==> config.mk <==
export PLATFORM = ihp-sg13g2
export DESIGN_NAME = paddle_ctl_flat
export DESIGN_NICKNAME = d
export VERILOG_FILES = /design/src/rtl/paddle_ctl_if.sv /design/src/rtl/paddle_ctl.sv /design/src/flat_wrapper.sv
export SDC_FILE = /design/constraint.sdc
export NUM_CORES = 1
export LEC_CHECK = 0
export BUFFER_PORTS_ARGS = -buffer_cell sg13g2_buf_1
export CORE_MARGIN = 25
export CORE_UTILIZATION = 50
export DETAILED_ROUTE_END_ITERATION = 10
export GPL_TIMING_DRIVEN = 0
export PLACE_DENSITY = 0.71
export SETUP_SLACK_MARGIN = 0.02
export SYNTH_ARGS = -nofsm -noshare
export SYNTH_HDL_FRONTEND = slang
export SYNTH_SLANG_ARGS = --single-unit
==> constraint.sdc <==
create_clock -name clk -period 2.2 [get_ports clk]
set_input_delay 0.22 -clock clk [delete_from_list [all_inputs] [get_ports clk]]
set_output_delay 0.22 -clock clk [all_outputs]
set_load 0.01 [all_outputs]
==> src/rtl/paddle_ctl_if.sv <==
// rtl/paddle_ctl_if.sv - player control and paddle position bundle for paddle_ctl
interface paddle_ctl_if;
    logic       enc_a;
    logic       enc_b;
    logic       btn_up;
    logic       btn_dn;
    logic       vsync;
    logic       center;
    logic [9:0] paddle_y;
    logic       moved;
    logic       enc_err;

    modport master (
        output enc_a, enc_b, btn_up, btn_dn, vsync, center,
        input  paddle_y, moved, enc_err
    );

    modport slave (
        input  enc_a, enc_b, btn_up, btn_dn, vsync, center,
        output paddle_y, moved, enc_err
    );
endinterface

==> src/rtl/paddle_ctl.sv <==
// rtl/paddle_ctl.sv - encoder/button paddle front end with once-per-frame position update
module paddle_ctl #(
    parameter logic [9:0] SCREENHEIGHT = 10'd480,
    parameter logic [9:0] PADDLESIZE   = 10'd64,
    parameter int         FILTER       = 4,
    parameter int         STEP         = 2,
    parameter int         FASTHOLD     = 8
) (
    input  logic        clk,
    input  logic        reset_n,
    paddle_ctl_if.slave bus
);

    localparam logic [3:0]         FILT_LAST = 4'(FILTER - 1);
    localparam logic signed [9:0]  ENC_STEP  = 10'(STEP);
    localparam logic signed [11:0] BTN_SLOW  = 12'(STEP);
    localparam logic signed [11:0] BTN_FAST  = 12'(2 * STEP);
    localparam logic [7:0]         FAST_N    = 8'(FASTHOLD);
    localparam logic [9:0]         Y_CENTER  = SCREENHEIGHT >> 1;
    localparam logic [9:0]         Y_MIN     = PADDLESIZE >> 1;
    localparam logic [9:0]         Y_MAX     = SCREENHEIGHT - 10'd1 - (PADDLESIZE >> 1);

    // Bit order of the conditioned inputs: 0 enc_a, 1 enc_b, 2 btn_up, 3 btn_dn, 4 vsync
    logic [4:0]       raw;
    logic [4:0]       sync1;
    logic [4:0]       sync2;
    logic [4:0]       filt;
    logic [4:0][3:0]  gcnt;

    logic [1:0]       ab;
    logic [1:0]       ab_prev;
    logic [1:0]       idx_now;
    logic [1:0]       idx_prev;
    logic [1:0]       idx_diff;
    logic             cnt_fwd;
    logic             cnt_rev;
    logic             illegal;
    logic             vs_prev;
    logic             vs_rise;

    logic signed [8:0]  pending;
    logic signed [9:0]  enc_delta;
    logic [7:0]         hold_cnt;
    logic               hold_dir;
    logic [7:0]         hold_next;
    logic               btn_one_up;
    logic               btn_one_dn;
    logic               btn_held;
    logic signed [11:0] btn_term;
    logic signed [11:0] target;
    logic [9:0]         y_applied;
    logic [9:0]         y_next;

    logic [9:0]         paddle_y;
    logic               moved;
    logic               enc_err;

    assign raw = {bus.vsync, bus.btn_dn, bus.btn_up, bus.enc_b, bus.enc_a};

    assign bus.paddle_y = paddle_y;
    assign bus.moved    = moved;
    assign bus.enc_err  = enc_err;

    // Two-flop synchroniser for every asynchronous control input
    always_ff @(posedge clk or negedge reset_n) begin
        if (!reset_n) begin
            sync1 <= '0;
            sync2 <= '0;
        end else begin
            sync1 <= raw;
            sync2 <= sync1;
        end
    end

    // Glitch filter: accept a new level only after FILTER consecutive differing cycles
    always_ff @(posedge clk or negedge reset_n) begin
        if (!reset_n) begin
            filt <= '0;
            gcnt <= '0;
        end else begin
            for (int i = 0; i < 5; i++) begin
                if (sync2[i] == filt[i]) begin
                    gcnt[i] <= 4'd0;
                end else if (gcnt[i] == FILT_LAST) begin
                    filt[i] <= sync2[i];
                    gcnt[i] <= 4'd0;
                end else begin
                    gcnt[i] <= gcnt[i] + 4'd1;
                end
            end
        end
    end

    // Quadrature phase index: 00->0, 01->1, 11->2, 10->3, so forward motion is +1 mod 4
    assign ab       = {filt[0], filt[1]};
    assign idx_now  = {ab[1], ab[1] ^ ab[0]};
    assign idx_prev = {ab_prev[1], ab_prev[1] ^ ab_prev[0]};
    assign idx_diff = idx_now - idx_prev;
    assign cnt_fwd  = (idx_diff == 2'd1);
    assign cnt_rev  = (idx_diff == 2'd3);
    assign illegal  = (idx_diff == 2'd2);
    assign vs_rise  = filt[4] & ~vs_prev;

    assign enc_delta = cnt_fwd ? ENC_STEP : (cnt_rev ? -ENC_STEP : 10'sd0);

    // Previous filtered levels for encoder step and vsync edge detection
    always_ff @(posedge clk or negedge reset_n) begin
        if (!reset_n) begin
            ab_prev <= 2'b00;
            vs_prev <= 1'b0;
        end else begin
            ab_prev <= ab;
            vs_prev <= filt[4];
        end
    end

    function automatic logic signed [8:0] sat_add(input logic signed [8:0] p,
                                                  input logic signed [9:0] d);
        logic signed [9:0] s;
        s = $signed({p[8], p}) + d;
        if (s > 10'sd255)
            return 9'sd255;
        else if (s < $signed(10'h300))
            return $signed(9'h100);
        else
            return s[8:0];
    endfunction

    // Button repeat term and clamped frame target
    always_comb begin
        btn_one_up = filt[2] & ~filt[3];
        btn_one_dn = filt[3] & ~filt[2];
        btn_held   = btn_one_up | btn_one_dn;
        hold_next  = 8'd0;
        btn_term   = 12'sd0;
        if (btn_held) begin
            if (hold_cnt != 8'd0 && hold_dir == btn_one_dn)
                hold_next = (hold_cnt == 8'hFF) ? hold_cnt : hold_cnt + 8'd1;
            else
                hold_next = 8'd1;
            if (hold_next > FAST_N)
                btn_term = btn_one_dn ? BTN_FAST : -BTN_FAST;
            else
                btn_term = btn_one_dn ? BTN_SLOW : -BTN_SLOW;
        end
        target = $signed({2'b00, paddle_y}) + $signed({{3{pending[8]}}, pending}) + btn_term;
        if (target < $signed({2'b00, Y_MIN}))
            y_applied = Y_MIN;
        else if (target > $signed({2'b00, Y_MAX}))
            y_applied = Y_MAX;
        else
            y_applied = target[9:0];
        if (bus.center)
            y_next = Y_CENTER;
        else if (vs_rise)
            y_next = y_applied;
        else
            y_next = paddle_y;
    end

    // Pending delta, hold tracking, paddle position and status flags
    always_ff @(posedge clk or negedge reset_n) begin
        if (!reset_n) begin
            pending  <= 9'sd0;
            hold_cnt <= 8'd0;
            hold_dir <= 1'b0;
            paddle_y <= Y_CENTER;
            moved    <= 1'b0;
            enc_err  <= 1'b0;
        end else begin
            if (bus.center) begin
                pending  <= 9'sd0;
                hold_cnt <= 8'd0;
                hold_dir <= 1'b0;
            end else if (vs_rise) begin
                pending  <= sat_add(9'sd0, enc_delta);
                hold_cnt <= hold_next;
                hold_dir <= btn_one_dn;
            end else begin
                pending  <= sat_add(pending, enc_delta);
            end
            paddle_y <= y_next;
            moved    <= (y_next != paddle_y);
            enc_err  <= enc_err | illegal;
        end
    end

endmodule

==> src/flat_wrapper.sv <==
// flat-port wrapper written by rule: the top's interface ports become plain ports
module paddle_ctl_flat 
#(
    parameter logic [9:0] SCREENHEIGHT = 10'd480,
    parameter logic [9:0] PADDLESIZE   = 10'd64,
    parameter int         FILTER       = 4,
    parameter int         STEP         = 2,
    parameter int         FASTHOLD     = 8
)
  (clk, reset_n, bus_enc_a, bus_enc_b, bus_btn_up, bus_btn_dn, bus_vsync, bus_center, bus_paddle_y, bus_moved, bus_enc_err);
  paddle_ctl_if bus_i ();
  input  logic clk;
  input  logic reset_n;
  input wire logic [$bits(bus_i.enc_a)-1:0] bus_enc_a;
  input wire logic [$bits(bus_i.enc_b)-1:0] bus_enc_b;
  input wire logic [$bits(bus_i.btn_up)-1:0] bus_btn_up;
  input wire logic [$bits(bus_i.btn_dn)-1:0] bus_btn_dn;
  input wire logic [$bits(bus_i.vsync)-1:0] bus_vsync;
  input wire logic [$bits(bus_i.center)-1:0] bus_center;
  output wire logic [$bits(bus_i.paddle_y)-1:0] bus_paddle_y;
  output wire logic [$bits(bus_i.moved)-1:0] bus_moved;
  output wire logic [$bits(bus_i.enc_err)-1:0] bus_enc_err;
  assign bus_i.enc_a = bus_enc_a;
  assign bus_i.enc_b = bus_enc_b;
  assign bus_i.btn_up = bus_btn_up;
  assign bus_i.btn_dn = bus_btn_dn;
  assign bus_i.vsync = bus_vsync;
  assign bus_i.center = bus_center;
  assign bus_paddle_y = bus_i.paddle_y;
  assign bus_moved = bus_i.moved;
  assign bus_enc_err = bus_i.enc_err;
  paddle_ctl #(.SCREENHEIGHT(SCREENHEIGHT), .PADDLESIZE(PADDLESIZE), .FILTER(FILTER), .STEP(STEP), .FASTHOLD(FASTHOLD)) u_core (.clk(clk), .reset_n(reset_n), .bus(bus_i));
endmodule
==> ihp-sg13g2_excerpts/config.mk <==
# From ihp-sg13g2/config.mk (excerpt)
# The design's config.mk overrides what is set with ?=.
export DONT_USE_CELLS += \
sg13g2_lgcp_1 \
sg13g2_sighold \
sg13g2_slgcp_1 \
sg13g2_dfrbp_2
export IO_PLACER_V ?= Metal2
export IO_PLACER_H ?= Metal3
export CORE_MARGIN ?= 17.5
export PLACE_DENSITY ?= 0.65
export MIN_ROUTING_LAYER    ?= Metal2
export MAX_ROUTING_LAYER    ?= Metal5
==> ihp-sg13g2_excerpts/tech.lef <==
# From ihp-sg13g2/lef/sg13g2_tech.lef (excerpt)
LAYER Metal1
  TYPE ROUTING ;
  DIRECTION HORIZONTAL ;
  PITCH 0.42 ;
  WIDTH 0.16 ;
END Metal1
LAYER Metal2
  TYPE ROUTING ;
  DIRECTION VERTICAL ;
  PITCH 0.48 ;
  WIDTH 0.20 ;
END Metal2
LAYER Metal3
  TYPE ROUTING ;
  DIRECTION HORIZONTAL ;
  PITCH 0.42 ;
  WIDTH 0.20 ;
END Metal3
LAYER Metal4
  TYPE ROUTING ;
  DIRECTION VERTICAL ;
  PITCH 0.48 ;
  WIDTH 0.20 ;
END Metal4
LAYER Metal5
  TYPE ROUTING ;
  DIRECTION HORIZONTAL ;
  PITCH 0.42 ;
  WIDTH 0.20 ;
END Metal5
# From ihp-sg13g2/lef/sg13g2_stdcell.lef (excerpt)
SITE CoreSite
  CLASS CORE ;
  SIZE 0.48 BY 3.78 ;
END CoreSite
==> ihp-sg13g2_excerpts/setRC.tcl <==
# From ihp-sg13g2/setRC.tcl (excerpt)
# Resistance in kohm and capacitance in pF, per um of wire. Final timing uses extracted values instead.
set_layer_rc -layer Metal2 -resistance 2.53519E-03 -capacitance 1.69121E-04
set_layer_rc -layer Metal3 -resistance 1.54329E-03 -capacitance 1.82832E-04
set_layer_rc -layer Metal4 -resistance 6.31424E-04 -capacitance 1.66454E-04
set_layer_rc -layer Metal5 -resistance 6.84051E-04 -capacitance 8.57431E-05
set_wire_rc -signal -resistance 2.07259E-03 -capacitance 1.73072E-04
set_wire_rc -clock -resistance 2.48603E-03 -capacitance 1.44812E-04
==> ihp-sg13g2_excerpts/cells.lib <==
/* An excerpt, not the whole library; the values are those that the flow read. Cells: for some kinds
   of gate, the type with the most instances after synthesis (run 1). Some cells of the worst setup
   path after layout (run 1) are included. Delay tables are given for some arcs of that path. Of an
   arc's conditions, only those that set its delay on the path are kept. The other tables are
   samples, cut to their first index points. Other cells, attributes and tables are omitted. */
/* ihp-sg13g2/lib/sg13g2_stdcell_typ_1p20V_25C.lib */
library (sg13g2_stdcell_typ_1p20V_25C) {
  delay_model : table_lookup;
  capacitive_load_unit (1,pf);
  leakage_power_unit : "1pW";
  time_unit : "1ns";
  voltage_unit : "1V";
  input_threshold_pct_fall : 50;
  input_threshold_pct_rise : 50;
  nom_temperature : 25;
  nom_voltage : 1.2;
  output_threshold_pct_fall : 50;
  output_threshold_pct_rise : 50;
  slew_lower_threshold_pct_fall : 20;
  slew_lower_threshold_pct_rise : 20;
  slew_upper_threshold_pct_fall : 80;
  slew_upper_threshold_pct_rise : 80;
  operating_conditions (sg13g2_stdcell_typ_1p20V_25C) {
    process : 1;
    temperature : 25;
    voltage : 1.2;
  }
  lu_table_template (TIMING_DELAY_7x7ds1) {
    variable_1 : input_net_transition;
    variable_2 : total_output_net_capacitance;
  }
  power_lut_template (passive_POWER_7x1ds1) {
    variable_1 : input_transition_time;
  }
  cell (sg13g2_a221oi_1) {
    area : 14.5152;
    pin (Y) {
      direction : "output";
      function : "!((A1*A2)+(B1*B2)+C1)";
      max_capacitance : 0.3;
      timing () {
        related_pin : "B1";
        timing_sense : negative_unate;
        timing_type : combinational;
        when : "(A1 * !A2 * B2 * !C1)";
        cell_rise (TIMING_DELAY_7x7ds1) {
          index_1 ("0.0186, 0.0966, 0.174, 0.3294, 0.6408, 1.263, 2.5074");
          index_2 ("0.001, 0.0234, 0.039, 0.0648, 0.108, 0.18, 0.3");
          values ( \
            "0.0954356, 0.296232, 0.433787, 0.660945, 1.04095, 1.67418, 2.72955", \
            "0.122105, 0.32595, 0.464102, 0.691878, 1.0722, 1.70558, 2.76193", \
            "0.141586, 0.351917, 0.490416, 0.718543, 1.0994, 1.73289, 2.78956", \
            "0.169938, 0.40228, 0.54362, 0.772564, 1.15366, 1.78748, 2.84372", \
            "0.207464, 0.48954, 0.64349, 0.881386, 1.26593, 1.90095, 2.95675", \
            "0.254606, 0.618826, 0.801697, 1.06937, 1.4767, 2.12261, 3.17955", \
            "0.323366, 0.80188, 1.03714, 1.36095, 1.83484, 2.5348, 3.6255" \
          );
        }
      }
    }
    pin (A1) {
      direction : "input";
      capacitance : 0.00296655;
      rise_capacitance : 0.00294125;
      fall_capacitance : 0.00299185;
    }
    pin (A2) {
      direction : "input";
      capacitance : 0.00300247;
      rise_capacitance : 0.00305076;
      fall_capacitance : 0.00295419;
    }
    pin (B1) {
      direction : "input";
      capacitance : 0.00292453;
      rise_capacitance : 0.00291621;
      fall_capacitance : 0.00293285;
    }
    pin (B2) {
      direction : "input";
      capacitance : 0.00302059;
      rise_capacitance : 0.00308525;
      fall_capacitance : 0.00295594;
    }
    pin (C1) {
      direction : "input";
      capacitance : 0.0028559;
      rise_capacitance : 0.00293337;
      fall_capacitance : 0.00277843;
    }
  }
  cell (sg13g2_buf_8) {
    area : 23.5872;
    pin (X) {
      direction : "output";
      function : "A";
      max_capacitance : 2.4;
      timing () {
        related_pin : "A";
        timing_sense : positive_unate;
        timing_type : combinational;
        cell_fall (TIMING_DELAY_7x7ds1) {
          index_1 ("0.0186, 0.0966, 0.174, 0.3294, 0.6408, 1.263, 2.5074");
          index_2 ("0.001, 0.1872, 0.312, 0.5184, 0.864, 1.44, 2.4");
          values ( \
            "0.0630408, 0.128584, 0.164302, 0.222447, 0.319423, 0.480942, 0.749679", \
            "0.100198, 0.166951, 0.202729, 0.260967, 0.357986, 0.519298, 0.787991", \
            "0.124937, 0.193854, 0.229647, 0.287936, 0.384826, 0.546217, 0.814808", \
            "0.160674, 0.234479, 0.270332, 0.328381, 0.425315, 0.58644, 0.855168", \
            "0.209615, 0.292884, 0.329405, 0.386781, 0.483137, 0.643491, 0.912004", \
            "0.270826, 0.368124, 0.405768, 0.465241, 0.5607, 0.720198, 0.98756", \
            "0.347584, 0.465706, 0.509064, 0.569767, 0.666411, 0.82741, 1.09411" \
          );
        }
      }
    }
    pin (A) {
      direction : "input";
      capacitance : 0.00856578;
      rise_capacitance : 0.00870885;
      fall_capacitance : 0.00842272;
    }
  }
  cell (sg13g2_dfrbpq_1) {
    area : 48.9888;
    cell_leakage_power : 510.516;
    pin (Q) {
      direction : "output";
      function : "IQ";
      max_capacitance : 0.3;
    }
    pin (CLK) {
      direction : "input";
      capacitance : 0.00276968;
      rise_capacitance : 0.00296935;
      fall_capacitance : 0.00253673;
      internal_power () {
        rise_power (passive_POWER_7x1ds1) {
          index_1 ("0.0186, 0.0966, 0.174");
          values ( \
            "0.0110468, 0.0106605, 0.0106869" \
          );
        }
      }
    }
    pin (D) {
      direction : "input";
      capacitance : 0.00141962;
      rise_capacitance : 0.00140953;
      fall_capacitance : 0.00142972;
    }
    pin (RESET_B) {
      direction : "input";
      capacitance : 0.00508666;
      rise_capacitance : 0.00509659;
      fall_capacitance : 0.00507838;
    }
    ff (IQ,IQN) {
      clear : "RESET_B'";
      clocked_on : "CLK";
      next_state : "D";
    }
  }
  cell (sg13g2_nand2_1) {
    area : 7.2576;
    cell_leakage_power : 81.2456;
    pin (Y) {
      direction : "output";
      function : "!(A*B)";
      max_capacitance : 0.3;
      timing () {
        related_pin : "B";
        timing_sense : negative_unate;
        timing_type : combinational;
        cell_rise (TIMING_DELAY_7x7ds1) {
          index_1 ("0.0186, 0.0966, 0.174, 0.3294, 0.6408, 1.263, 2.5074");
          index_2 ("0.001, 0.0234, 0.039, 0.0648, 0.108, 0.18, 0.3");
          values ( \
            "0.0264791, 0.090237, 0.133536, 0.204924, 0.324401, 0.523744, 0.855106", \
            "0.0522366, 0.133473, 0.178013, 0.249646, 0.36911, 0.568743, 0.899858", \
            "0.0659379, 0.1681, 0.217453, 0.29175, 0.411651, 0.610547, 0.942475", \
            "0.0840519, 0.222351, 0.284003, 0.369849, 0.497313, 0.699015, 1.03054", \
            "0.106256, 0.301444, 0.384298, 0.495999, 0.649235, 0.869541, 1.20945", \
            "0.131124, 0.403961, 0.522651, 0.673976, 0.877915, 1.15026, 1.53505", \
            "0.154918, 0.530652, 0.699457, 0.919187, 1.20134, 1.57142, 2.06205" \
          );
        }
      }
    }
    pin (A) {
      direction : "input";
      capacitance : 0.00288593;
      rise_capacitance : 0.00292764;
      fall_capacitance : 0.00284422;
    }
    pin (B) {
      direction : "input";
      capacitance : 0.00297812;
      rise_capacitance : 0.00309603;
      fall_capacitance : 0.0028602;
    }
  }
  cell (sg13g2_nor2_1) {
    area : 7.2576;
    cell_leakage_power : 82.9235;
    pin (Y) {
      direction : "output";
      function : "!(A+B)";
      max_capacitance : 0.3;
    }
    pin (A) {
      direction : "input";
      capacitance : 0.00304068;
      rise_capacitance : 0.00301218;
      fall_capacitance : 0.00306918;
    }
    pin (B) {
      direction : "input";
      capacitance : 0.00291906;
      rise_capacitance : 0.00299277;
      fall_capacitance : 0.00284534;
    }
  }
  cell (sg13g2_o21ai_1) {
    area : 9.072;
    cell_leakage_power : 126.64;
    pin (Y) {
      direction : "output";
      function : "!((A1+A2)*B1)";
      max_capacitance : 0.3;
    }
    pin (A1) {
      direction : "input";
      capacitance : 0.00337155;
      rise_capacitance : 0.00346418;
      fall_capacitance : 0.00327892;
    }
    pin (A2) {
      direction : "input";
      capacitance : 0.0033406;
      rise_capacitance : 0.00352754;
      fall_capacitance : 0.00315366;
    }
    pin (B1) {
      direction : "input";
      capacitance : 0.00320963;
      rise_capacitance : 0.00329962;
      fall_capacitance : 0.00311964;
    }
  }
  cell (sg13g2_xnor2_1) {
    area : 14.5152;
    cell_leakage_power : 194.767;
    pin (Y) {
      direction : "output";
      function : "!(A^B)";
      max_capacitance : 0.3;
    }
    pin (A) {
      direction : "input";
      capacitance : 0.00562179;
      rise_capacitance : 0.00565498;
      fall_capacitance : 0.0055886;
    }
    pin (B) {
      direction : "input";
      capacitance : 0.00508831;
      rise_capacitance : 0.00510961;
      fall_capacitance : 0.00506701;
    }
  }
}
# ---- Word-level counts from Yosys, hierarchy flattened
# Index checks and enable logic that the tools add are counted.
dict set report word_totals {
  ff_bits 68
  in_bits 8
  output_inout_bits 12
}
dict set report classes {
  add_sub_neg 10
  order_cmp 7
  eq_ne 16
  n_mux 34
  bitwise 15
  reduce_logical 8
}
# operator n
set ops {}
lappend ops {{$mux W10} 6}
lappend ops {{$mux W9} 6}
lappend ops {{$mux W12} 4}
lappend ops {{$mux W8} 6}
lappend ops {{$mux W4} 10}
lappend ops {{$add A4 B1 Y4 const B} 5}
lappend ops {{$eq A4 B2 Y1 const B} 5}
lappend ops {{$gt A10 B9 Y1 const B} 2}
lappend ops {{$lt A10 B9 Y1 const B} 2}
lappend ops {{$add A11 B9 Y12} 1}
lappend ops {{$add A12 B12 Y12} 1}
lappend ops {{$gt A12 B10 Y1 const B} 1}
lappend ops {{$lt A12 B7 Y1 const B} 1}
lappend ops {{$add A9 B10 Y10} 1}
lappend ops {{$ne A10 B10 Y1} 1}
lappend ops {{$reduce_and A2 Y1} 5}
lappend ops {{$add A8 B1 Y8 const B} 1}
lappend ops {{$eq A8 B8 Y1 const B} 1}
lappend ops {{$gt A8 B4 Y1 const B} 1}
lappend ops {{$not A1 Y1} 8}
lappend ops {{$reduce_bool A8 Y1} 1}
lappend ops {{$eq A1 B1 Y1} 6}
lappend ops {{$eq A2 B2 Y1 const B} 2}
lappend ops {{$and A1 B1 Y1} 3}
lappend ops {{other kinds (7)} 10}

# ---- Logic depth before layout (Yosys ltp)
# Gate-level depths: netlist (run 1).
dict set report logic_depth {
  word_depth 16
  ltp_mapped 17
}

# ---- Least setup slack after synthesis (run 1)
# No wires, ideal clock.
dict set report synth_timing {
  kind {reg2reg}
  startpoint {reg u_core.filt[2]}
  endpoint {reg u_core.moved (netlist: u_core.bus.moved)}
  setup_ns 0.124
  arrival_ns 2.288
  required_ns 2.076
  setup_slack_ns -0.212
  stages_incl_launch_ff 16
  synth_period_minus_slack_ns 2.412
  cell_sequence {dfrbpq_1 buf_16 nor2b_2 mux2_1 xnor2_1 nor2b_1 nand4_1 or2_1 a221oi_1 buf_2 xnor2_1 nor3_2 o21ai_1 a221oi_1 o21ai_1 or4_1}
}
dict set report synth_via {
  elab_chain_len 16
  elab_cells_between_ends 21
}
# item line
set synth_rtl {}
lappend synth_rtl {{start: declaration} paddle_ctl.sv:27} ;# logic [4:0] filt;
lappend synth_rtl {{start signal: indexed assignment} paddle_ctl.sv:85} ;# filt[i] <= sync2[i];
lappend synth_rtl {{$not A1 Y1} paddle_ctl.sv:132} ;# btn_one_dn = filt[3] & ~filt[2];
lappend synth_rtl {{$and A1 B1 Y1} paddle_ctl.sv:132}
lappend synth_rtl {{$eq A1 B1 Y1} paddle_ctl.sv:137} ;# if (hold_cnt != 8'd0 && hold_dir == btn_one_dn)
lappend synth_rtl {{$logic_and A1 B1 Y1} paddle_ctl.sv:137}
lappend synth_rtl {{$mux W8} paddle_ctl.sv:137}
lappend synth_rtl {{$mux W8} paddle_ctl.sv:136} ;# if (btn_held) begin
lappend synth_rtl {{$gt A8 B4 Y1} paddle_ctl.sv:141} ;# if (hold_next > FAST_N)
lappend synth_rtl {{$mux W12} paddle_ctl.sv:141}
lappend synth_rtl {{$mux W12 (*)} paddle_ctl.sv:136}
lappend synth_rtl {{$add A12 B12 Y12 (*)} paddle_ctl.sv:146} ;# target = $signed({2'b00, paddle_y}) + $signed({{3{pending[8]}}, pending}) + btn_term;
lappend synth_rtl {{$gt A12 B10 Y1} paddle_ctl.sv:149} ;# else if (target > $signed({2'b00, Y_MAX}))
lappend synth_rtl {{$mux W10} paddle_ctl.sv:149}
lappend synth_rtl {{$mux W10 (*)} paddle_ctl.sv:147} ;# if (target < $signed({2'b00, Y_MIN}))
lappend synth_rtl {{$mux W10 (*)} paddle_ctl.sv:155} ;# else if (vs_rise)
lappend synth_rtl {{$mux W10 (*)} paddle_ctl.sv:153} ;# if (bus.center)
lappend synth_rtl {{$ne A10 B10 Y1 (*)} paddle_ctl.sv:183} ;# moved <= (y_next != paddle_y);
lappend synth_rtl {{end signal: assignment} paddle_ctl.sv:183}
lappend synth_rtl {{end: declaration} paddle_ctl.sv:55} ;# logic moved;
# Mark *: on every way between the ends. The rest lies on a longest branch, timed or not. The select of a mux whose other input is x is not followed.
# A chain may end at the register's enable or synchronous reset.

# ---- Worst setup path in the final report (run 1)
# Same ends and word-level chain as after synthesis.

# ---- Use of the excerpt's cells after synthesis (run 1)
# cell n total_area_um2
set synth_cells_by_type {}
lappend synth_cells_by_type {dfrbpq_1 68 3331.2}
lappend synth_cells_by_type {nor2_1 61 442.7}
lappend synth_cells_by_type {o21ai_1 59 535.2}
lappend synth_cells_by_type {xnor2_1 39 566.1}
lappend synth_cells_by_type {nand2_1 37 268.5}
lappend synth_cells_by_type {a221oi_1 14 203.2}
lappend synth_cells_by_type {buf_8 5 117.9}
lappend synth_cells_by_type {{types not in the excerpt (30)} 270 2793.8}
lappend synth_cells_by_type {total 553 8258.8}

# ---- Cell delays on the worst setup path of the routed design (run 1)
# Extracted parasitics: loads include the wires, and delays are computed at the effective capacitance, not at the whole load.
dict set report layout_path_start {
  kind {reg2reg}
  launch_clk_at_ns 0.3333
}
# cell pins edges wire_delay_in_ns input_transition_ns fanout load_cap_pF arc_delay_ns
set layout_path_arcs {}
lappend layout_path_arcs {dfrbpq_2 {CLK -> Q} {rise -> fall} 0.0000 0.0319 2 0.0220 0.2017}
lappend layout_path_arcs {buf_16 {A -> X} {fall -> fall} 0.0002 0.0463 4 0.0221 0.0800}
lappend layout_path_arcs {nor2b_2 {B_N -> Y} {fall -> fall} 0.0006 0.0210 2 0.0148 0.0892}
lappend layout_path_arcs {buf_8 {A -> X} {fall -> fall} 0.0002 0.0391 3 0.0236 0.0807}
lappend layout_path_arcs {buf_8 {A -> X} {fall -> fall} 0.0004 0.0246 8 0.0375 0.0786}
lappend layout_path_arcs {nand2_1 {B -> Y} {fall -> rise} 0.0005 0.0287 1 0.0040 0.0388}
lappend layout_path_arcs {nand4_1 {D -> Y} {rise -> fall} 0.0000 0.0339 2 0.0130 0.1837}
lappend layout_path_arcs {buf_1 {A -> X} {fall -> fall} 0.0002 0.1727 1 0.0076 0.1220}
lappend layout_path_arcs {mux2_2 {S -> X} {fall -> fall} 0.0001 0.0370 4 0.0224 0.1734}
lappend layout_path_arcs {a21oi_2 {B1 -> Y} {fall -> rise} 0.0003 0.0649 3 0.0189 0.1110}
lappend layout_path_arcs {o21ai_1 {A1 -> Y} {rise -> fall} 0.0004 0.1047 2 0.0139 0.1353}
lappend layout_path_arcs {a221oi_1 {B1 -> Y} {fall -> rise} 0.0001 0.1028 1 0.0033 0.1445}
lappend layout_path_arcs {buf_2 {A -> X} {rise -> rise} 0.0000 0.1120 2 0.0156 0.1211}
lappend layout_path_arcs {a21oi_2 {A1 -> Y} {rise -> fall} 0.0002 0.0450 4 0.0217 0.0916}
lappend layout_path_arcs {nor3_2 {B -> Y} {fall -> rise} 0.0003 0.0921 7 0.0318 0.2281}
lappend layout_path_arcs {buf_1 {A -> X} {rise -> rise} 0.0006 0.2303 1 0.0041 0.1238}
lappend layout_path_arcs {o21ai_1 {A2 -> Y} {rise -> fall} 0.0000 0.0346 1 0.0056 0.0641}
lappend layout_path_arcs {a221oi_1 {B1 -> Y} {fall -> rise} 0.0001 0.0642 1 0.0072 0.1668}
lappend layout_path_arcs {o21ai_1 {A2 -> Y} {rise -> fall} 0.0001 0.1555 1 0.0040 0.0880}
lappend layout_path_arcs {or4_1 {B -> X} {fall -> fall} 0.0000 0.0494 1 0.0031 0.1998}
dict set report layout_capture {
  arrival_ns 2.8599
  required_ns 2.4114
  setup_slack_ns -0.4485
}

==> results of run 1 <==
## cells in the final DEF, fill, tap and decap left out, types with 5 or more instances in the layout
cell,Yosys,final
nand3b_1,5,5
nand2_1,37,36
a22oi_1,9,9
a221oi_1,14,14
buf_4,7,9
dlygate4sd3_1,0,5
mux2_1,10,9
nand2b_1,14,14
a21o_1,11,11
nand4_1,6,6
nor2_1,61,61
a21oi_2,4,8
dfrbpq_1,68,66
inv_1,32,44
nor2b_1,10,9
nand3_1,25,25
xnor2_1,39,39
or2_1,7,7
o21ai_1,59,59
nor3_1,27,26
and2_1,10,10
a21oi_1,32,28
buf_1,18,104
buf_8,5,24
xor2_1,19,19
buf_2,4,15
## metal layers
metal   vias to the layer above  wire length [µm]  GRT usage
Metal1                     2205                 -          -
Metal5                        -                 0          0
Metal2                     1900              8270      0.183
Metal3                      168              6270     0.0978
Metal4                        0               915    0.00186
## cell families (layout without fill, tap and decap cells)
group           Yosys count  in the layout  share of synthesized area
compound gates          129            129                      0.160
mux                      11             11                     0.0244
flops                    68             68                      0.403
xor+xnor                 58             58                      0.102
simple gates            219            219                      0.231
buf+inv                  68            203                     0.0789
## per-stage QoR
step	utilization	instance area (µm²)	TNS, ns	cells	hold WS [ns]
final	0.606	9650	-1.92	688	0.193
after global routing	0.606	9650	-3.61	688	0.192
after CTS	0.602	9590	-1.12	683	0.178
after detailed placement	0.540	8610	-5.78	600	0.184
after global placement	0.528	8400	-2.11	572	0.185
after floorplan	-	8260	-0.170	553	0.184
## layout make-up
type,count,area [µm²]
Timing Repair Buffer,107,933
Multi-Input combinational cell,417,4310
Clock buffer,17,392
Clock inverter,12,65.3
Inverter,32,174
Fill cell,847,6280
Buffer,35,435
Sequential cell,68,3330
## critical path: cells and delay by family (launching register included)
family / cells / cell delay (ns)
flip-flops: 1 / 0.20
AO/OA/AOI/OAI: 7 / 0.80
buffers and inverters: 6 / 0.60
multiplexers: 1 / 0.17
AND/OR/NAND/NOR: 5 / 0.74
## registers in the layout, indices dropped and copies added (netlist names), 2 cells and up
register             cells
u_core.filt              5
u_core.pending           9
u_core.sync2             5
u_core.ab_prev           2
u_core.hold_cnt          8
u_core.sync1             5
u_core.bus.paddle_y     10
u_core.gcnt             20
## where the power goes
group,switching [W],total [W],internal (W)
sequential,0.000133,0.00220,0.00207
combinational,0.00193,0.00353,0.00160
clock,0.000360,0.000924,0.000564
total,0.00242,0.00665,0.00423
## path summary, 6_finish.rpt
check                                          to  depth (start not counted)
setup / recovery                 u_core.bus.moved                         19
hold / removal                    u_core.sync2[0]                          0
setup reg to reg                 u_core.bus.moved                         19
hold reg to reg                   u_core.sync2[0]                          0
max in group asynchronous       u_core.pending[2]                          5
min in group asynchronous  u_core.bus.paddle_y[9]                          2
## repair_timing
item / 4_1_cts / 5_1_grt
pin swaps: 20 / 19
setup buffers: 52 / 8
hold endpoints to repair: 5 / 0
gates resized for setup: 22 / 7
setup endpoints to repair: 10 / 10
hold buffers: 5 / 0
==> out/results.tsv, run 1 <==
stage	metric	value	unit
timing	fmax	0.378	GHz
timing	setup_viol_count_final	9	
critical_path	critPathSlowestCell	nor3_2	
route	drcViolationCount	0	
timing	finalHoldViolCount	0	
synth	synth_common_cells	dfrbpq_1 (68), nor2_1 (61), o21ai_1 (59)	
critical_path	timing.setup.critical_path_class	reg2reg	
global_route	grt_pass1_wl	25100	µm
route	via_per_inst	6.21	
timing	slew_violations	0	
run	cap_violations	0	
critical_path	reg2reg_from	u_core.filt[2]	
place	numPortBuffers	19	
floorplanning	coreArea	15900	µm²
status	status	complete, but fails checks	
power	p_leak	450	nW
timing	setup_slack	-0.448	ns
synth	yosys_warnings	1	
min_path	hp-start	u_core.sync1[0]	
synth	synth_area_leaders	dfrbpq_1 (40%), xnor2_1 (6.9%), o21ai_1 (6.5%)	
timing	post-route-min-period	2.65	ns
timing	rsz0062_at_grt	true	
critical_path	critPathLaunch	u_core.filt[2]	
route	dr.pass1.iters	5	
synth	yosys.area.top_type	dfrbpq_1	
critical_path	critPathCaptureType	register	
global_route	antenna_found_initial	0	
synth	synth_nets	561	
power	power_density	690	nW/µm²
synth	ys_seq_area_frac	0.403	
cts	clk_root_buffer_cell	buf_4	
layout	antenna_cells	0	
critical_path	critPathLaunchType	register	
power	vdd_drop_max	10.7	mV
synth	synth_ff_type	dfrbpq_1	
floorplanning	ioPinCount	20	
floorplanning	die_x	179	µm
critical_path	critPathMaxStageDelay	0.23	ns
cts	clkSinkCount	68	
synth	yosysMostFrequentCell	dfrbpq_1	
synth	yosys.area.top_type_share	0.403	
place	dp_slack	-0.896	ns
place	place_congestion	0.491	
cts	cts_tree	done	
timing	slew_headroom	0.865	
floorplanning	tap_cells	0	
route	wirelength	15400	µm
power	total_power	0.00665	W
route	avgRoutedWirePerCell	22.5	µm
floorplanning	die_area	31900	µm²
synth	syn_area_per_cell	14.9	µm²
floorplanning	num_rows	33	
route	route.vias.total	4273	
critical_path	cpMostUsedCell	o21ai_1	
synth	synth-seq-cells	68	
cts	path_clk_slew	0.03	ns
critical_path	crit_chain	buf_16 > nor2b_2 > buf_8 > buf_8 > nand2_1 > nand4_1 > buf_1 > mux2_2 > a21oi_2 > o21ai_1 > a221oi_1 > buf_2 > a21oi_2 > nor3_2 > buf_1 > o21ai_1 > a221oi_1 > o21ai_1 > or4_1	
critical_path	cp.arrival	2.86	ns
global_route	grt_pass1_vias	4080	
cts	h-tree-depth	4	
cts	cts.path.max_buffers	2	
global_route	grt_max_degree	17	
critical_path	worstPathRequired	2.41	ns
timing	worst_slew_pin_slew	0.338	ns
synth	synth_cells	553	
status	violations	fanout limit, setup timing	
synth	ys_types	37	
route	drt_iter0_drc	353	
timing	post-route-period-util	1.20	
place	dpl.hpwl	11400	µm
critical_path	r2r_setup_slack	-0.45	ns
min_path	worstHoldPathType	reg2reg	
critical_path	crit_path_max_fanout	8	
cts	clock_latency	0.33	ns
timing	finClkSkew	0.00726	ns
synth	syn_area	8260	µm²
global_route	grtUsageTotal	0.0682	
cts	numCtsBuffers	17	
layout	final_nets	686	
layout	layout-drive-gt1-share	0.105	
floorplanning	fp.dieH	179	µm
layout	area_growth	16.8	%
global_route	grt-ovfl-total	0	
route	ant_nets	0	
timing	drv_fanout	1	
floorplanning	start_util	0.519	
Power figures use the tool's default switching activity.
==> run 2: changes to the inputs <==
--- a/config.mk
+++ b/config.mk
@@ -11,7 +11,7 @@
 export DETAILED_ROUTE_END_ITERATION = 10
 export GPL_TIMING_DRIVEN = 0
 export PLACE_DENSITY = 0.71
-export SETUP_SLACK_MARGIN = 0.02
+export SETUP_SLACK_MARGIN = 0.05
 export SYNTH_ARGS = -nofsm -noshare
 export SYNTH_HDL_FRONTEND = slang
 export SYNTH_SLANG_ARGS = --single-unit
==> out/results.tsv, run 2 (same netlist as run 1, synthesis figures left out) <==
stage	metric	value	unit
route	drt_iter0_drc	278	
power	p_sw	0.00241	W
timing	post-route-period-util	1.19	
timing	fmax	0.382	GHz
power	p_leak	449	nW
route	dr.pass1.iters	4	
layout	final_cell_mix	buf_1 (106), dfrbpq_1 (66), nor2_1 (60)	
critical_path	cp.arrival	2.85	ns
timing	slew_headroom	0.871	
min_path	worstHoldPathType	in2reg	
cts	h-tree-depth	4	
run	cap_violations	0	
route	route.vias.total	4345	
layout	largest_register_ffs	20	
timing	drv_fanout	1	
critical_path	timing.setup.critical_path_class	reg2reg	
layout	regMostFlops	u_core.gcnt	
power	total_power	0.00661	W
status	violations	fanout limit, setup timing	
timing	rsz0062_at_grt	true	
route	avgRoutedWirePerCell	23.1	µm
layout	layout-drive-gt1-share	0.111	
power	switching_share	0.364	
power	power_density	677	nW/µm²
global_route	grt-ovfl-total	0	
timing	worst_slew_pin_slew	0.322	ns
critical_path	worstPathRequired	2.43	ns
timing	post-route-min-period	2.62	ns
route	drcViolationCount	0	
timing	finalHoldViolCount	0	
route	via_per_inst	6.27	
cts	clock_latency	0.34	ns
floorplanning	die_x	179	µm
floorplanning	num_rows	33	
floorplanning	start_util	0.519	
global_route	grt_max_degree	17	
status	status	complete, but fails checks	
place	numPortBuffers	19	
floorplanning	fp.dieH	179	µm
critical_path	critPathCaptureType	register	
timing	setup_slack	-0.419	ns
cts	cts_tree	done	
power	clockPowerShare	0.145	
place	dpl_cell_area	8610	µm²
layout	area_growth	18.2	%
layout	final_common_cell	buf_1	
power	p_int	0.00420	W
global_route	grt_pass1_wl	25800	µm
global_route	grtUsageTotal	0.0707	
layout	antenna_cells	0	
power	pwr-share-seq	0.333	
critical_path	critPathLaunchType	register	
layout	fin_area	9760	µm²
floorplanning	ioPinCount	20	
layout	final_nets	688	
power	vdd_drop_max	25.3	mV
route	ant_nets	0	
cts	numCtsBuffers	17	
floorplanning	die_area	31900	µm²
critical_path	crit_path_max_fanout	8	
timing	finClkSkew	0.0117	ns
place	dpl.hpwl	11700	µm
floorplanning	tap_cells	0	
power	power_frac_comb	0.522	
layout	n_fill_cell	835	
layout	reg_top3	u_core.gcnt x20, u_core.bus.paddle_y x10, u_core.pending x9	
cts	clk_root_buffer_cell	buf_4	
timing	setup_viol_count_final	10	
cts	path_clk_slew	0.04	ns
route	wirelength	16000	µm
timing	slew_violations	0	
cts	cts.path.max_buffers	2	
place	place_congestion	0.493	
global_route	grt_pass1_vias	4184	
global_route	antenna_found_initial	0	
floorplanning	coreArea	15900	µm²
cts	clkSinkCount	68	
==> run 2: layer usage <==
metal,wire length (µm),track usage,part of all wire
Metal2,8420,0.185,0.53
Metal3,6590,0.102,0.41
Metal4,1020,0.00674,0.064
Metal5,0,0,0
==> run 2: power groups by stage <==
| stage | Clock [W] | Combinational, W | Sequential, W |
|---|---|---|---|
| global route | 0.00105 | 0.00378 | 0.00223 |
| CTS | 0.000982 | 0.00328 | 0.00220 |
| detailed placement | 0 | 0.00297 | 0.00222 |
| global placement | 0 | 0.00283 | 0.00222 |
| floorplan | 0 | 0.00234 | 0.00220 |
| finish | 0.000957 | 0.00345 | 0.00220 |
==> run 2: cell type report <==
| cell class | count | area (µm²) | area share |
|---|---|---|---|
| clock inverters | 12 | 65.3 | 0.00669 |
| repair buffers | 108 | 951 | 0.0974 |
| clock buffers | 20 | 414 | 0.0424 |
| multi-input cells | 417 | 4330 | 0.443 |
| inverters | 32 | 174 | 0.0178 |
| plain buffers | 36 | 497 | 0.0509 |
| flip-flops and latches | 68 | 3330 | 0.342 |
==> run 2: final timing paths <==
| kind | start | end | slack (ns) | depth (start not counted) |
|---|---|---|---|---|
| setup / recovery | u_core.filt[2] | u_core.bus.moved | -0.42 | 18 |
| hold / removal | bus_center | u_core.pending[8] | 0.17 | 3 |
| setup reg to reg | u_core.filt[2] | u_core.bus.moved | -0.42 | 18 |
| hold reg to reg | u_core.sync1[4] | u_core.sync2[4] | 0.19 | 0 |
| max in group asynchronous | reset_n | u_core.sync1[4] | 1.49 | 4 |
| min in group asynchronous | reset_n | u_core.bus.paddle_y[9] | 0.21 | 2 |
==> run 2: repair_timing <==
| item | in CTS | in global routing |
|---|---|---|
| gates resized for setup | 31 | 7 |
| setup buffers | 53 | 13 |
| endpoints found under the hold margin | 5 | 0 |
| pin swaps | 22 | 19 |
| endpoints found under the setup margin | 10 | 17 |
| hold buffers | 5 | 0 |
==> run 2: worst max-delay path, stage by stage (launching register included) <==
cell      delay (ns)
dfrbpq_2        0.20
buf_16          0.08
buf_16          0.06
nor2b_2         0.12
buf_2           0.11
mux2_1          0.16
xnor2_1         0.10
nor2b_2         0.14
nand4_1         0.15
or2_1           0.16
a221oi_1        0.15
buf_2           0.12
xnor2_1         0.10
nor3_2          0.25
buf_1           0.14
a21oi_2         0.07
mux2_1          0.18
o21ai_1         0.05
or4_1           0.15
==> run 2: metrics by stage <==
stage          std cells  hold slack [ns]   util  TNS, ns  setup slack (ns)
2_1_floorplan        553            0.184      -   -0.170            -0.170
3_3_place_gp         572            0.185  0.528    -2.09            -0.512
3_5_place_dp         600            0.186  0.541    -5.79            -0.861
4_1_cts              688            0.169  0.610    -1.78            -0.364
5_1_grt              693            0.169  0.613    -3.44            -0.564
6_report             693            0.175  0.613    -2.03            -0.419
==> run 3: changes to the inputs <==
--- a/config.mk
+++ b/config.mk
@@ -7,10 +7,10 @@
 export LEC_CHECK = 0
 export BUFFER_PORTS_ARGS = -buffer_cell sg13g2_buf_1
 export CORE_MARGIN = 25
-export CORE_UTILIZATION = 50
+export CORE_UTILIZATION = 56
 export DETAILED_ROUTE_END_ITERATION = 10
 export GPL_TIMING_DRIVEN = 0
-export PLACE_DENSITY = 0.71
+export PLACE_DENSITY = 0.78
 export SETUP_SLACK_MARGIN = 0.05
 export SYNTH_ARGS = -nofsm -noshare
 export SYNTH_HDL_FRONTEND = slang
==> out/results.tsv, run 3 (same netlist as run 1, synthesis figures left out) <==
stage	metric	value	unit
timing	setup_slack	-0.531	ns
layout	final_common_cell	buf_1	
floorplanning	die_x	171	µm
timing	post-route-period-util	1.24	
floorplanning	tap_cells	0	
route	route.vias.total	4404	
global_route	antenna_found_initial	0	
critical_path	cp.arrival	2.95	ns
status	violations	fanout limit, setup timing	
layout	final_cell_mix	buf_1 (105), dfrbpq_1 (67), o21ai_1 (59), nor2_1 (59), inv_1 (44)	
min_path	min_path_cells	3	
cts	clk_root_buffer_cell	buf_4	
route	wirelength	16100	µm
critical_path	cp_num_cells	19	
cts	clkSinkCount	68	
route	avgRoutedWirePerCell	23.3	µm
timing	slew_violations	0	
layout	regMostFlops	u_core.gcnt	
critical_path	timing.setup.critical_path_class	reg2reg	
timing	post-route-min-period	2.73	ns
timing	rsz0062_at_grt	true	
floorplanning	num_rows	31	
floorplanning	ioPinCount	20	
timing	fmax	0.366	GHz
critical_path	r2r_cells	19	
critical_path	cpLargestDelayFamily	simple AND/OR/NAND/NOR gates	
timing	fin_setup_tns	-3.12	ns
power	vdd_drop_max	8.92	mV
place	dpl.hpwl	11500	µm
layout	largest_register_ffs	20	
floorplanning	die_area	29400	µm²
critical_path	cpMostUsedCell	buf_2	
status	status	complete, but fails checks	
critical_path	path_buf_inv	7	
critical_path	critPathMaxStageDelay	0.25	ns
layout	antenna_cells	0	
cts	cts.path.max_buffers	2	
critical_path	crit_chain	buf_16 > buf_16 > nor2b_2 > buf_2 > mux2_1 > xnor2_1 > nor2b_2 > buf_2 > a221oi_1 > buf_2 > and3_1 > a221oi_1 > buf_2 > buf_1 > nor2_1 > o21ai_1 > a221oi_1 > o21ai_1 > or4_1	
cts	clock_latency	0.34	ns
global_route	grt_pass1_vias	4245	
power	power_density	691	nW/µm²
critical_path	critPathSlowestCell	nor2_1	
layout	area_growth	17.5	%
global_route	grt_pass1_wl	26000	µm
layout	layout-drive-gt1-share	0.110	
critical_path	worstPathRequired	2.41	ns
route	drcViolationCount	0	
cts	path_clk_slew	0.04	ns
power	p_leak	345	nW
floorplanning	start_util	0.583	
place	numPortBuffers	19	
critical_path	critPathCaptureType	register	
route	via_per_inst	6.38	
cts	h-tree-depth	4	
run	cap_violations	0	
timing	drv_fanout	1	
global_route	grtUsageTotal	0.0759	
timing	worst_slew_pin_slew	0.337	ns
critical_path	crit_path_max_fanout	6	
route	dr.pass1.iters	4	
cts	cts_tree	done	
global_route	grt-ovfl-total	0	
timing	setup_viol_count_final	10	
floorplanning	coreArea	14200	µm²
layout	reg_top3	u_core.gcnt x20, u_core.bus.paddle_y x10, u_core.pending x9	
layout	n_fill_cell	676	
floorplanning	fp.dieH	171	µm
timing	finalHoldViolCount	0	
global_route	grt_max_degree	17	
route	ant_nets	0	
critical_path	critPathLaunchType	register	
cts	numCtsBuffers	17	
layout	final_nets	685	
timing	slew_headroom	0.866	
route	drt_iter0_drc	320	
place	place_congestion	0.496	
timing	finClkSkew	0.00689	ns
place	dp_slack	-0.827	ns
min_path	worstHoldPathType	in2reg	
run 3: cell count changes in the layout (fill, tap and decap cells not counted):
cell and change:
buf_8 -3, buf_1 -1, buf_4 +1, dfrbpq_1 +1, dfrbpq_2 -1, nor2_1 -1
nor2_2 +1, nor3_1 -1, nor3_2 +1
run 3: final cells by class:
class	count	area, µm²	share of cell area
multi-input cells	417	4340	0.447
plain buffers	36	495	0.0510
clock inverters	12	65.3	0.00673
clock buffers	20	414	0.0426
repair buffers	105	889	0.0916
flip-flops and latches	68	3330	0.343
inverters	32	174	0.0179
run 3: metrics by stage:
stage          instances  area, µm²  hold slack (ns)  utilization  total power [W]
4_1_cts              684       9630            0.162        0.680          0.00649
3_5_place_dp         600       8610            0.184        0.608          0.00519
2_1_floorplan        553       8270            0.184            -          0.00454
6_report             690       9710            0.173        0.685          0.00671
5_1_grt              690       9710            0.185        0.685          0.00714
3_3_place_gp         572       8410            0.184        0.593          0.00502
run 3: power breakdown:
part,internal [W],switching [W]
Sequential,0.00207,0.000134
Combinational,0.00158,0.00197
Clock,0.000579,0.000376
Total,0.00422,0.00248
run 3: layer usage:
metal,up-vias,track usage,wire length (µm)
Metal2,1942,0.205,8280
Metal5,-,0,0
Metal3,259,0.106,6300
Metal4,0,0.00481,1520
Metal1,2203,-,-
run 3: path summary, 6_finish.rpt:
path | start | endpoint | slack (ns)
hold / removal | bus_center | u_core.pending[8] | 0.17
hold reg to reg | u_core.sync1[1] | u_core.sync2[1] | 0.19
setup / recovery | u_core.filt[2] | u_core.bus.moved | -0.53
min in group asynchronous | reset_n | u_core.bus.paddle_y[8] | 0.26
max in group asynchronous | reset_n | u_core.gcnt[1] | 1.30
setup reg to reg | u_core.filt[2] | u_core.bus.moved | -0.53
run 3: what timing repair did:
item / 4_1_cts / 5_1_grt
setup buffers: 48 / 17
pin swaps: 16 / 18
setup endpoints to repair: 10 / 17
endpoints found under the hold margin: 5 / 0
hold buffers: 5 / 0
gates resized for setup: 22 / 7
run 3: worst register-to-register path, stage by stage, from the launching register on:
cell	delay (ns)
dfrbpq_2	0.20
buf_16	0.07
buf_16	0.06
nor2b_2	0.13
buf_2	0.11
mux2_1	0.16
xnor2_1	0.11
nor2b_2	0.10
buf_2	0.08
a221oi_1	0.17
buf_2	0.14
and3_1	0.12
a221oi_1	0.07
buf_2	0.10
buf_1	0.11
nor2_1	0.25
o21ai_1	0.18
a221oi_1	0.17
o21ai_1	0.09
or4_1	0.16
